--- src/rtl/mux_pkg.sv ---
// Shared constants and elaboration-time helpers for the streaming mux and its arbiter.
package mux_pkg;

  localparam int MODE_RR    = 0;
  localparam int MODE_FIXED = 1;

  function automatic int clog2(input int value);
    int r;
    r = 0;
    for (int i = 0; i < 31; i++) begin
      if ((1 << i) < value) r = i + 1;
    end
    return r;
  endfunction

  // Channel-select width; a single channel still needs a 1-bit index.
  function automatic int sel_width(input int n);
    return (clog2(n) < 1) ? 1 : clog2(n);
  endfunction

endpackage

--- src/rtl/rr_stream_mux_arbiter.sv ---
// Round-robin / fixed-priority arbiter; owns the round-robin pointer register.
module rr_arbiter
  import mux_pkg::*;
#(
  parameter int  NUM_CH = 4,
  parameter int  MODE   = MODE_RR,
  localparam int SEL_W  = sel_width(NUM_CH)
) (
  input  logic              clk,
  input  logic              rst,
  input  logic [NUM_CH-1:0] req,
  input  logic              advance,
  output logic [NUM_CH-1:0] grant,
  output logic [SEL_W-1:0]  grant_idx
);

  logic [SEL_W-1:0] ptr_reg, ptr_next;
  logic             found;
  logic [SEL_W-1:0] probe;

  // Search upward from the pointer (or from 0 in fixed mode), wrapping at NUM_CH-1.
  always_comb begin
    found     = 1'b0;
    grant_idx = '0;
    probe     = '0;
    for (int k = 0; k < NUM_CH; k++) begin
      probe = (MODE == MODE_RR) ? SEL_W'((int'(ptr_reg) + k) % NUM_CH) : SEL_W'(k);
      if (!found && req[probe]) begin
        found     = 1'b1;
        grant_idx = probe;
      end
    end
  end

  generate
    for (genvar gi = 0; gi < NUM_CH; gi++) begin : g_grant
      assign grant[gi] = found && (int'(grant_idx) == gi);
    end
  endgenerate

  always_comb begin
    ptr_next = ptr_reg;
    if (MODE == MODE_RR && advance) begin
      ptr_next = (int'(grant_idx) == NUM_CH - 1) ? '0 : grant_idx + SEL_W'(1);
    end
  end

  always_ff @(posedge clk or posedge rst) begin
    if (rst) ptr_reg <= '0;
    else     ptr_reg <= ptr_next;
  end

endmodule

--- src/rtl/rr_stream_mux.sv ---
// N-channel valid/ready stream multiplexer with arbitration and a registered output stage.
module rr_stream_mux
  import mux_pkg::*;
#(
  parameter int  WIDTH  = 8,
  parameter int  NUM_CH = 4,
  parameter int  MODE   = MODE_RR,
  localparam int SEL_W  = sel_width(NUM_CH)
) (
  input  logic                    clk,
  input  logic                    rst,
  input  logic [NUM_CH*WIDTH-1:0] in_data,
  input  logic [NUM_CH-1:0]       in_valid,
  output logic [NUM_CH-1:0]       in_ready,
  output logic [WIDTH-1:0]        out_data,
  output logic [SEL_W-1:0]        out_channel,
  output logic                    out_valid,
  input  logic                    out_ready
);

  logic [WIDTH-1:0]  out_data_reg;
  logic [SEL_W-1:0]  out_channel_reg;
  logic              out_valid_reg;
  logic              load_en;
  logic              transfer;
  logic [NUM_CH-1:0] grant;
  logic [SEL_W-1:0]  grant_idx;

  // The register is free when empty or being drained on this same edge.
  assign load_en  = !out_valid_reg || out_ready;
  assign transfer = load_en && (|in_valid) && !rst;

  rr_arbiter #(
    .NUM_CH (NUM_CH),
    .MODE   (MODE)
  ) u_arbiter (
    .clk       (clk),
    .rst       (rst),
    .req       (in_valid),
    .advance   (transfer),
    .grant     (grant),
    .grant_idx (grant_idx)
  );

  generate
    for (genvar gi = 0; gi < NUM_CH; gi++) begin : g_ready
      assign in_ready[gi] = load_en && grant[gi] && !rst;
    end
  endgenerate

  always_ff @(posedge clk or posedge rst) begin
    if (rst) begin
      out_valid_reg   <= 1'b0;
      out_data_reg    <= '0;
      out_channel_reg <= '0;
    end else if (transfer) begin
      out_valid_reg   <= 1'b1;
      out_data_reg    <= in_data[int'(grant_idx)*WIDTH +: WIDTH];
      out_channel_reg <= grant_idx;
    end else if (out_ready) begin
      out_valid_reg   <= 1'b0;
    end
  end

  assign out_data    = out_data_reg;
  assign out_channel = out_channel_reg;
  assign out_valid   = out_valid_reg;

endmodule

--- config.mk ---
export PLATFORM = asap7
export DESIGN_NAME = rr_stream_mux
export DESIGN_NICKNAME = d
export VERILOG_FILES = /design/src/rtl/mux_pkg.sv /design/src/rtl/rr_stream_mux_arbiter.sv /design/src/rtl/rr_stream_mux.sv
export SDC_FILE = /design/constraint.sdc
export NUM_CORES = 1
export LEC_CHECK = 0
export BUFFER_PORTS_ARGS = -buffer_cell BUFx2_ASAP7_75t_R
export CORE_UTILIZATION = 51
export CORNER = TC
export DETAILED_ROUTE_END_ITERATION = 8
export PLACE_DENSITY = 0.88
export SYNTH_ARGS = -nofsm -noshare
export SYNTH_HDL_FRONTEND = slang
export SYNTH_SLANG_ARGS = --single-unit
--- constraint.sdc ---
# times in ps, capacitances in fF
create_clock -name clk -period 510 [get_ports clk]
set_input_delay 102 -clock clk [delete_from_list [all_inputs] [get_ports clk]]
set_output_delay 102 -clock clk [all_outputs]
set_load 2 [all_outputs]
==> impl_metrics.csv, run 1 <==
group,metric,value,unit
detailed_routing,totalWireLength,318,um
finish,layoutNonFillerInstCount,217,
clocking,cts_setup_buffers,0,
power_and_ir_drop,combPwrFrac,0.571,
setup_path,cp-end-kind,"output pin",
sta,setup_viol,0,
clocking,cts_htree_levels,1,
sta,finalCritPeriodShare,0.813,
min_path,worst_hold_path_type,"reg2reg",
sta,hold_viol_final,0,
finish,layout-drive-gt1-share,0.631,
setup_path,cp_slowest_stage_delay,45,ps
setup_path,rrSetupSlack,214,ps
global_routing,grt_max_degree,20,
floorplanning,fp.dieArea,52.5,um^2
finish,multiInputGateArea,7.87,um^2
floorplanning,pin_count,54,
synth,yosysSeqAreaShare,0.351,
power_and_ir_drop,p_clk_frac,0.108,
setup_path,r2r_cells,6,
finish,areaGrowthSynthToFinish,39.7,%
setup_path,critical_path_class,"in2out",
clocking,path_clk_slew,23,ps
clocking,clockBufferDepth,2,
power_and_ir_drop,p_switching,0.0583,mW
power_and_ir_drop,p_leak,14.3,nW
setup_path,required,408,ps
clocking,cts_tree,"built",
place,dpl.hpwl,272,um
power_and_ir_drop,p_per_area,8140,nW/um^2
setup_path,critPathLaunchType,"input pin",
sta,maxSlewViolCount,0,
global_routing,overflow,0,
job,drv_cap,0,
setup_path,cp_slowest_cell,"OR4x2",
synth,synth_seq_cells,13,
synth,netlist_instances,112,
finish,largest_reg_flops,8,
min_path,hold_depth,1,
global_routing,grt_pass1_vias,1317,
synth,yosysWarnings,1,
clocking,cts_resized,0,
power_and_ir_drop,internal_power,0.102,mW
sta,fin_setup_tns,0,ps
clocking,cts_hold_buf,0,
power_and_ir_drop,power_frac_seq,0.321,
sta,worstMarginPinSlew,106,ps
sta,fin_ws,95.3,ps
power_and_ir_drop,total_power,0.160,mW
detailed_routing,drt-initial-drc-count,18,
sta,period_needed,415,ps
detailed_routing,vias,1270,
finish,n_fill_cell,148,
finish,seq_area,4.93,um^2
floorplanning,fp.dieH,7.25,um
floorplanning,initial_core_util,0.529,
detailed_routing,firstDrtPassIters,2,
place,io_buffers,53,
synth,synthArstFlopShare,1.00,
floorplanning,die_x,7.25,um
setup_path,cp.arrival,313,ps
clocking,cts_buffers,3,
floorplanning,coreArea,26.6,um^2
clocking,clk-insertion-delay-late,41,ps
sta,timing.fmax,2410,MHz
power_and_ir_drop,switching_share,0.365,
synth,ys_types,22,
clocking,clkSinkCount,13,
setup_path,cp_max_fo,14,
place,gp_congestion,0.500,
detailed_routing,wire_per_inst,1.47,um
detailed_routing,ant_nets,0,
detailed_routing,drc_errors,0,
clocking,cts_root_buf,"BUFx2",
sta,slew_headroom,0.670,
setup_path,cp_cell_sequence,"BUFx2 > OR4x2 > AND2x2 > OAI21x1 > NOR2x1 > AND2x2 > BUFx2",
sta,rsz0062_at_grt,"no",
global_routing,grt_usage,0.0784,
power_and_ir_drop,irDropWorstVdd,0.00456,V
place,post-place-cells,213,
finish,diodes,0,
floorplanning,fp-row-count,19,
finish,nets,219,
synth,synthesis.area,14.1,um^2
synth,synth_area_per_cell,0.125,um^2
detailed_routing,vias_per_cell,5.85,
sta,fin_worst_skew,2.75,ps
synth,synth_ff_type,"DFFASRHQNx1",
place,post-place-ws,100,ps
run_status,status,"complete, no violations",
global_routing,grt_pass1_wl,532,um
[logic make-up after synthesis]
kind of cell,share of synthesized area
xor+xnor,0.0114
compound gates,0.323
simple gates,0.226
buf+inv,0.0861
flops,0.351
other cells,0.00311
[critical path: cells and delay by family]
| kind | cells | cell delay, ps |
|---|---|---|
| simple gates | 4 | 135 |
| buf+inv | 2 | 43 |
| compound gates | 1 | 29 |
[layout by cell type (no fill, tap or decap), drive strengths merged]
master,count
AND2,30
AND3,3
AO21,13
AO221,9
AOI21,3
AOI221,1
BUF,60
DFFASRHQN,13
INV,17
NAND2,1
NOR2,1
OA21,10
OA211,1
OA22,1
OAI21,1
OR4,1
TIEHI,13
XNOR2,1
[final timing paths]
| kind | startpoint | to |
|---|---|---|
| max reg2reg | u_arbiter.ptr_reg[1] | out_data[3] |
| max in group asynchronous | rst | out_valid |
| max | in_valid[0] | in_ready[1] |
| min in group asynchronous | rst | out_channel[0] |
| min reg2reg | out_channel[1] | out_channel[1] |
| min | out_channel[1] | out_channel[1] |
[area by class of cell]
| type | count | area share |
|---|---|---|
| Inverter | 17 | 0.0379 |
| Clock buffer | 4 | 0.0148 |
| Multi-Input combinational cell | 76 | 0.401 |
| Tie cell | 13 | 0.0290 |
| Sequential cell | 13 | 0.251 |
| Tap cell | 38 | 0.0564 |
| Timing Repair Buffer | 56 | 0.210 |
[power by group through the flow]
stage	Clock (mW)	Sequential (mW)	Combinational [mW]
6_report	0.0173	0.0512	0.0913
3_3_place_gp	0	0.0518	0.0902
4_1_cts	0.0172	0.0513	0.0917
2_1_floorplan	0	0.0511	0.0713
5_1_grt	0.0182	0.0519	0.0953
3_5_place_dp	0	0.0521	0.0915
[layer usage]
metal | vias up | routed length [um] | GRT usage
M1 | 499 | - | -
M7 | - | 0 | 0
M4 | 32 | 35 | 0.0398
M5 | 0 | 22 | 0.0299
M6 | 0 | 0 | 0
M2 | 652 | 94 | 0.130
M3 | 87 | 167 | 0.181
[cell usage after synthesis (2+ instances only)]
| library cell | number | share of area |
|---|---|---|
| AND2x2 | 30 | 0.19 |
| AND3x1 | 3 | 0.019 |
| AO21x1 | 12 | 0.075 |
| AO221x2 | 8 | 0.091 |
| AOI21x1 | 3 | 0.025 |
| BUFx2 | 2 | 0.010 |
| BUFx3 | 2 | 0.012 |
| DFFASRHQNx1 | 13 | 0.35 |
| INVx1 | 17 | 0.053 |
| OA21x2 | 10 | 0.073 |
[stage by stage]
stage	instance area, um^2	utilization	hold slack [ps]
floorplan	14.6	-	56.3
CTS	19.6	0.738	58.0
global route	19.6	0.738	60.5
detailed placement	19.3	0.728	58.9
finish	19.6	0.738	58.0
global placement	19.3	0.728	58.2
Power figures use the tool's default switching activity.
==> run 2, diff against run 1 <==
--- a/config.mk
+++ b/config.mk
@@ -6,10 +6,10 @@
 export NUM_CORES = 1
 export LEC_CHECK = 0
 export BUFFER_PORTS_ARGS = -buffer_cell BUFx2_ASAP7_75t_R
-export CORE_UTILIZATION = 51
+export CORE_UTILIZATION = 42
 export CORNER = TC
 export DETAILED_ROUTE_END_ITERATION = 8
-export PLACE_DENSITY = 0.88
+export PLACE_DENSITY = 0.78
 export SYNTH_ARGS = -nofsm -noshare
 export SYNTH_HDL_FRONTEND = slang
 export SYNTH_SLANG_ARGS = --single-unit
==> constraint.sdc (replaced) <==
# times in ps, capacitances in fF
create_clock -name clk -period 370 [get_ports clk]
set_input_delay 74 -clock clk [delete_from_list [all_inputs] [get_ports clk]]
set_output_delay 74 -clock clk [all_outputs]
set_load 2 [all_outputs]
==> run 2 against run 1 <==
Net effect:
- design area rose by 1.5%
- die area grew 15%
- register-to-register slack worse by 150 ps
- largest power group unchanged
- global-route usage shrank 1.0 points
- critical endpoint is now in_ready[0]
- sequential share of layout area fell by 0.37 points
- clock-buffer cell count unchanged
- setup slack lost 81 ps
- sequential cell count unchanged
- clock skew grew 0.25 ps
- wire length down 0.31%
- non-clock buffer count grew 2
==> impl_metrics.csv, run 2 (synthesis gave the netlist of run 1 again) <==
group,metric,value,unit
sta,worstMarginPinSlew,58.6,ps
setup_path,cp_slowest_cell,"DFFASRHQNx1",
job,drv_cap,0,
global_routing,grt_pass1_wl,528,um
global_routing,grt_pass1_vias,1391,
power_and_ir_drop,power_frac_seq,0.319,
sta,hold_viol_final,0,
detailed_routing,firstDrtPassIters,4,
power_and_ir_drop,irDropWorstVdd,0.00658,V
clocking,clk-insertion-delay-late,41,ps
global_routing,overflow,0,
power_and_ir_drop,combPwrFrac,0.571,
clocking,cts_resized,0,
setup_path,path_common_cell,"AND2x2",
sta,maxSlewViolCount,0,
floorplanning,die_x,7.78,um
clocking,clkSinkCount,13,
setup_path,cp_cell_sequence,"AND2x2 > AO21x2 > AO221x2 > AND2x2 > BUFx2",
setup_path,cp.arrival,282,ps
global_routing,grt_usage,0.0680,
finish,largest_reg_flops,8,
power_and_ir_drop,internal_power,0.141,mW
clocking,path_clk_slew,25,ps
finish,final_common_cell,"BUFx2",
sta,slew_headroom,0.817,
detailed_routing,wl_m2,97,um
global_routing,grt_max_degree,18,
detailed_routing,m3_wirelength,157,um
sta,finalCritPeriodShare,0.961,
power_and_ir_drop,p_per_area,11100,nW/um^2
finish,diodes,0,
floorplanning,fp-row-count,21,
sta,setup_viol,0,
finish,layout-drive-gt1-share,0.635,
floorplanning,coreArea,32.5,um^2
setup_path,cp_slowest_stage_delay,78,ps
min_path,worst_hold_path_type,"in2async",
clocking,clockBufferDepth,2,
finish,nets,221,
setup_path,cp_num_buf_inv,1,
detailed_routing,vias_per_cell,5.60,
detailed_routing,drc_errors,0,
detailed_routing,wire_per_inst,1.42,um
detailed_routing,ant_nets,0,
clocking,cts_buffers,3,
sta,timing.fmax,2810,MHz
clocking,cts_tree,"built",
place,gp_congestion,0.498,
power_and_ir_drop,p_switching,0.0806,mW
sta,fin_setup_tns,0,ps
clocking,cts_htree_levels,1,
sta,rsz0062_at_grt,"no",
detailed_routing,drt-initial-drc-count,37,
setup_path,required,296,ps
sta,fin_worst_skew,3.00,ps
floorplanning,fp.dieH,7.78,um
floorplanning,fp.dieArea,60.6,um^2
detailed_routing,totalWireLength,317,um
power_and_ir_drop,p_leak,14.5,nW
clocking,cts_setup_buffers,0,
setup_path,cp-end-kind,"output pin",
clocking,cts_root_buf,"BUFx2",
detailed_routing,route.m4.wl,32,um
detailed_routing,vias,1249,
finish,final_core_util,0.614,
run_status,status,"complete, no violations",
sta,period_needed,356,ps
setup_path,cp_max_fo,10,
setup_path,critPathLaunchType,"register",
power_and_ir_drop,switching_share,0.363,
place,dpl.hpwl,277,um
setup_path,path_delay_family,"flip-flops",
power_and_ir_drop,p_clk_frac,0.110,
finish,most-common-layout-cells,"BUFx2 (57), AND2x2 (30), INVx1 (17)",
floorplanning,initial_core_util,0.433,
clocking,cts_hold_buf,0,
finish,areaGrowthSynthToFinish,41.8,%
floorplanning,pin_count,54,
place,io_buffers,53,
setup_path,critical_path_class,"reg2out",
-- run 2: cell count changes in the layout (fill, tap and decap cells not counted) --
cell,change
BUFx3,+2
-- run 2: per-layer routing --
layer	GRT usage	share of wire
M2	0.119	0.31
M3	0.148	0.50
M4	0.0308	0.10
M5	0.0363	0.091
M6	0	0
M7	0	0
-- run 2: per-stage QoR --
stage / std cells / instance area, um^2 / setup WS [ps] / hold WS [ps] / power (mW)
after floorplan: 124 / 14.6 / 50.9 / 56.3 / 0.169
after global placement: 219 / 19.6 / 36.9 / 58.5 / 0.198
after detailed placement: 219 / 19.6 / 35.9 / 59.0 / 0.200
after CTS: 223 / 19.9 / 15.3 / 54.5 / 0.224
after global routing: 223 / 19.9 / 7.22 / 54.8 / 0.231
final: 223 / 19.9 / 14.4 / 54.1 / 0.222
-- run 2: cell type report --
type                       count  area [um^2]
clock buffer                   4        0.292
inverter                      17        0.744
timing repair buffer          58         4.30
tap                           42         1.22
tie                           13        0.569
multi-input combinational     76         7.87
fill                         208         12.5
sequential                    13         4.93
-- run 2: worst min-delay path, stage by stage --
cell   delay, ps
BUFx2         15
INVx1         10
BUFx3         30
-- run 2: path summary, 6_finish.rpt --
kind	from	end	slack (ps)	cells after the start
worst max register to register	u_arbiter.ptr_reg[1]	out_data[5]	60	7
min in group clk	out_channel[1]	out_channel[1]	57	1
worst min register to register	out_channel[1]	out_channel[1]	57	1
worst min-delay path	rst	out_channel[0]	54	3
worst max-delay path	u_arbiter.ptr_reg[1]	in_ready[0]	14	5
max in group asynchronous	rst	out_data[6]	297	3
-- run 2: power groups by stage --
stage                     Sequential [mW]  Combinational, mW  Clock, mW
after detailed placement           0.0720              0.128          0
after global routing               0.0715              0.134     0.0256
after global placement             0.0715              0.127          0
final                              0.0707              0.127     0.0245
after floorplan                    0.0704             0.0982          0
after CTS                          0.0708              0.128     0.0245
==> run 3, diff against run 2 <==
--- a/config.mk
+++ b/config.mk
@@ -6,10 +6,10 @@
 export NUM_CORES = 1
 export LEC_CHECK = 0
 export BUFFER_PORTS_ARGS = -buffer_cell BUFx2_ASAP7_75t_R
-export CORE_UTILIZATION = 42
+export CORE_UTILIZATION = 51
 export CORNER = TC
 export DETAILED_ROUTE_END_ITERATION = 8
-export PLACE_DENSITY = 0.78
+export PLACE_DENSITY = 0.88
 export SYNTH_ARGS = -nofsm -noshare
 export SYNTH_HDL_FRONTEND = slang
 export SYNTH_SLANG_ARGS = --single-unit
==> constraint.sdc (replaced) <==
# times in ps, capacitances in fF
create_clock -name clk -period 440 [get_ports clk]
set_input_delay 88 -clock clk [delete_from_list [all_inputs] [get_ports clk]]
set_output_delay 88 -clock clk [all_outputs]
set_load 2 [all_outputs]
==> run 3 against run 2 <==
Net effect:
- non-clock buffer count decreased by 3
- core utilization increased by 12 points
- hold slack improved by 3.6 ps
- power decreased by 16%
- global-route usage increased by 1.3 points
- critical endpoint is now in_ready[1]
- largest cell class unchanged
- highest routed layer unchanged
==> impl_metrics.csv, run 3 (synthesis gave the netlist of run 1 again) <==
group,metric,value,unit
run_status,status,"complete, no violations",
sta,timing.fmax,2380,MHz
detailed_routing,totalWireLength,331,um
clocking,clockBufferDepth,2,
detailed_routing,m3_wirelength,170,um
finish,diodes,0,
floorplanning,pin_count,54,
setup_path,cp-end-kind,"output pin",
sta,maxSlewViolCount,0,
detailed_routing,drt-initial-drc-count,16,
finish,most-common-layout-cells,"BUFx2 (57), AND2x2 (30), INVx1 (17)",
detailed_routing,route.m4.wl,35,um
clocking,clkSinkCount,13,
min_path,worst_hold_path_type,"reg2reg",
finish,n_fill_cell,148,
global_routing,grt_max_degree,20,
setup_path,endpoint,"in_ready[1]",
floorplanning,fp.dieArea,52.5,um^2
job,drv_cap,0,
floorplanning,fp-row-count,19,
sta,period_needed,421,ps
global_routing,grt_pass1_vias,1327,
sta,hold_slack,57.7,ps
detailed_routing,wl_m2,95,um
clocking,cts_setup_buffers,0,
clocking,cts_resized,0,
sta,finalCritPeriodShare,0.956,
sta,slew_headroom,0.657,
sta,setup_viol,0,
finish,final_common_cell,"BUFx2",
floorplanning,initial_core_util,0.529,
finish,largest_reg_flops,8,
sta,hold_viol_final,0,
detailed_routing,vias,1276,
sta,fin_worst_skew,3.70,ps
floorplanning,die_x,7.25,um
global_routing,overflow,0,
detailed_routing,vias_per_cell,5.91,
detailed_routing,firstDrtPassIters,4,
setup_path,cp_max_fo,14,
global_routing,grt_pass1_wl,533,um
floorplanning,coreArea,26.6,um^2
place,gp_congestion,0.491,
detailed_routing,ant_nets,0,
clocking,cts_tree,"built",
clocking,cts_hold_buf,0,
global_routing,grt_usage,0.0811,
setup_path,r2r_start,"u_arbiter.ptr_reg[1]",
detailed_routing,drc_errors,0,
detailed_routing,wire_per_inst,1.53,um
sta,worstMarginPinSlew,110,ps
setup_path,required,352,ps
clocking,cts_buffers,3,
place,io_buffers,53,
power_and_ir_drop,p_per_area,9500,nW/um^2
setup_path,critPathLaunchType,"input pin",
clocking,clk-insertion-delay-late,43,ps
detailed_routing,top_layer,"M5",
setup_path,r2r_cells,7,
place,dpl.hpwl,276,um
setup_path,critPathLaunch,"in_valid[0]",
sta,rsz0062_at_grt,"no",
finish,layout-drive-gt1-share,0.629,
finish,nets,218,
clocking,path_clk_slew,26,ps
floorplanning,fp.dieH,7.25,um
power_and_ir_drop,p_leak,14.2,nW
sta,fin_setup_tns,0,ps
setup_path,rrSetupSlack,118,ps
clocking,cts_root_buf,"BUFx2",
setup_path,cp.arrival,333,ps
clocking,cts_htree_levels,1,
setup_path,critical_path_class,"in2out",
finish,areaGrowthSynthToFinish,39.1,%
setup_path,reg2reg_to,"out_data[4]",
power_and_ir_drop,irDropWorstVdd,0.00462,V
## run 3: cell types whose count changed in the layout (fill, tap and decap cells not counted), sizes merged
cell / before / now
BUF: 62 / 59
## run 3: metrics by stage
step / instance area, um^2 / power, mW / setup WS, ps / util / instances
floorplan: 14.6 / 0.142 / 92.9 / - / 124
global placement: 19.3 / 0.165 / 25.4 / 0.724 / 212
detailed placement: 19.3 / 0.167 / 19.7 / 0.724 / 212
CTS: 19.6 / 0.187 / 18.8 / 0.735 / 216
global route: 19.6 / 0.192 / 11.3 / 0.735 / 216
finish: 19.6 / 0.186 / 19.3 / 0.735 / 216
## run 3: metal layers
layer / vias up / GRT usage
M4: 38 / 0.0333
M5: 0 / 0.0490
M7: - / 0
M2: 650 / 0.131
M3: 91 / 0.182
M6: 0 / 0
M1: 497 / -
## run 3: final cells by class
cell class / count / area [um^2] / share of cell area
clock buffers: 4 / 0.292 / 0.0149
inverters: 17 / 0.744 / 0.0380
multi-input cells: 76 / 7.87 / 0.403
flip-flops and latches: 13 / 4.93 / 0.252
well taps: 38 / 1.11 / 0.0567
tie cells: 13 / 0.569 / 0.0291
repair buffers: 55 / 4.04 / 0.207
## run 3: worst min path at each step
stage | from | endpoint | slack [ps] | cells after the start
after floorplan | out_channel[1] | out_channel[1] | 56 | 1
after global placement | out_channel[1] | out_channel[1] | 59 | 1
after detailed placement | out_channel[1] | out_channel[1] | 59 | 1
after CTS | out_channel[1] | out_channel[1] | 59 | 1
after global routing | out_channel[1] | out_channel[1] | 61 | 1
final | out_channel[1] | out_channel[1] | 58 | 1
## run 3: critical path, stage by stage
cell     delay (ps)
BUFx2            21
OR4x2            45
AND2x2           25
OAI21x1          28
NOR2x1           64
AND2x2           38
BUFx2            22
## run 3: where the power goes
| part | total (mW) | switching (mW) | internal (mW) |
|---|---|---|---|
| combinational | 0.106 | 0.0494 | 0.0564 |
| clock | 0.0208 | 0.0116 | 0.00923 |
| sequential | 0.0591 | 0.00734 | 0.0518 |
| total | 0.186 | 0.0683 | 0.117 |
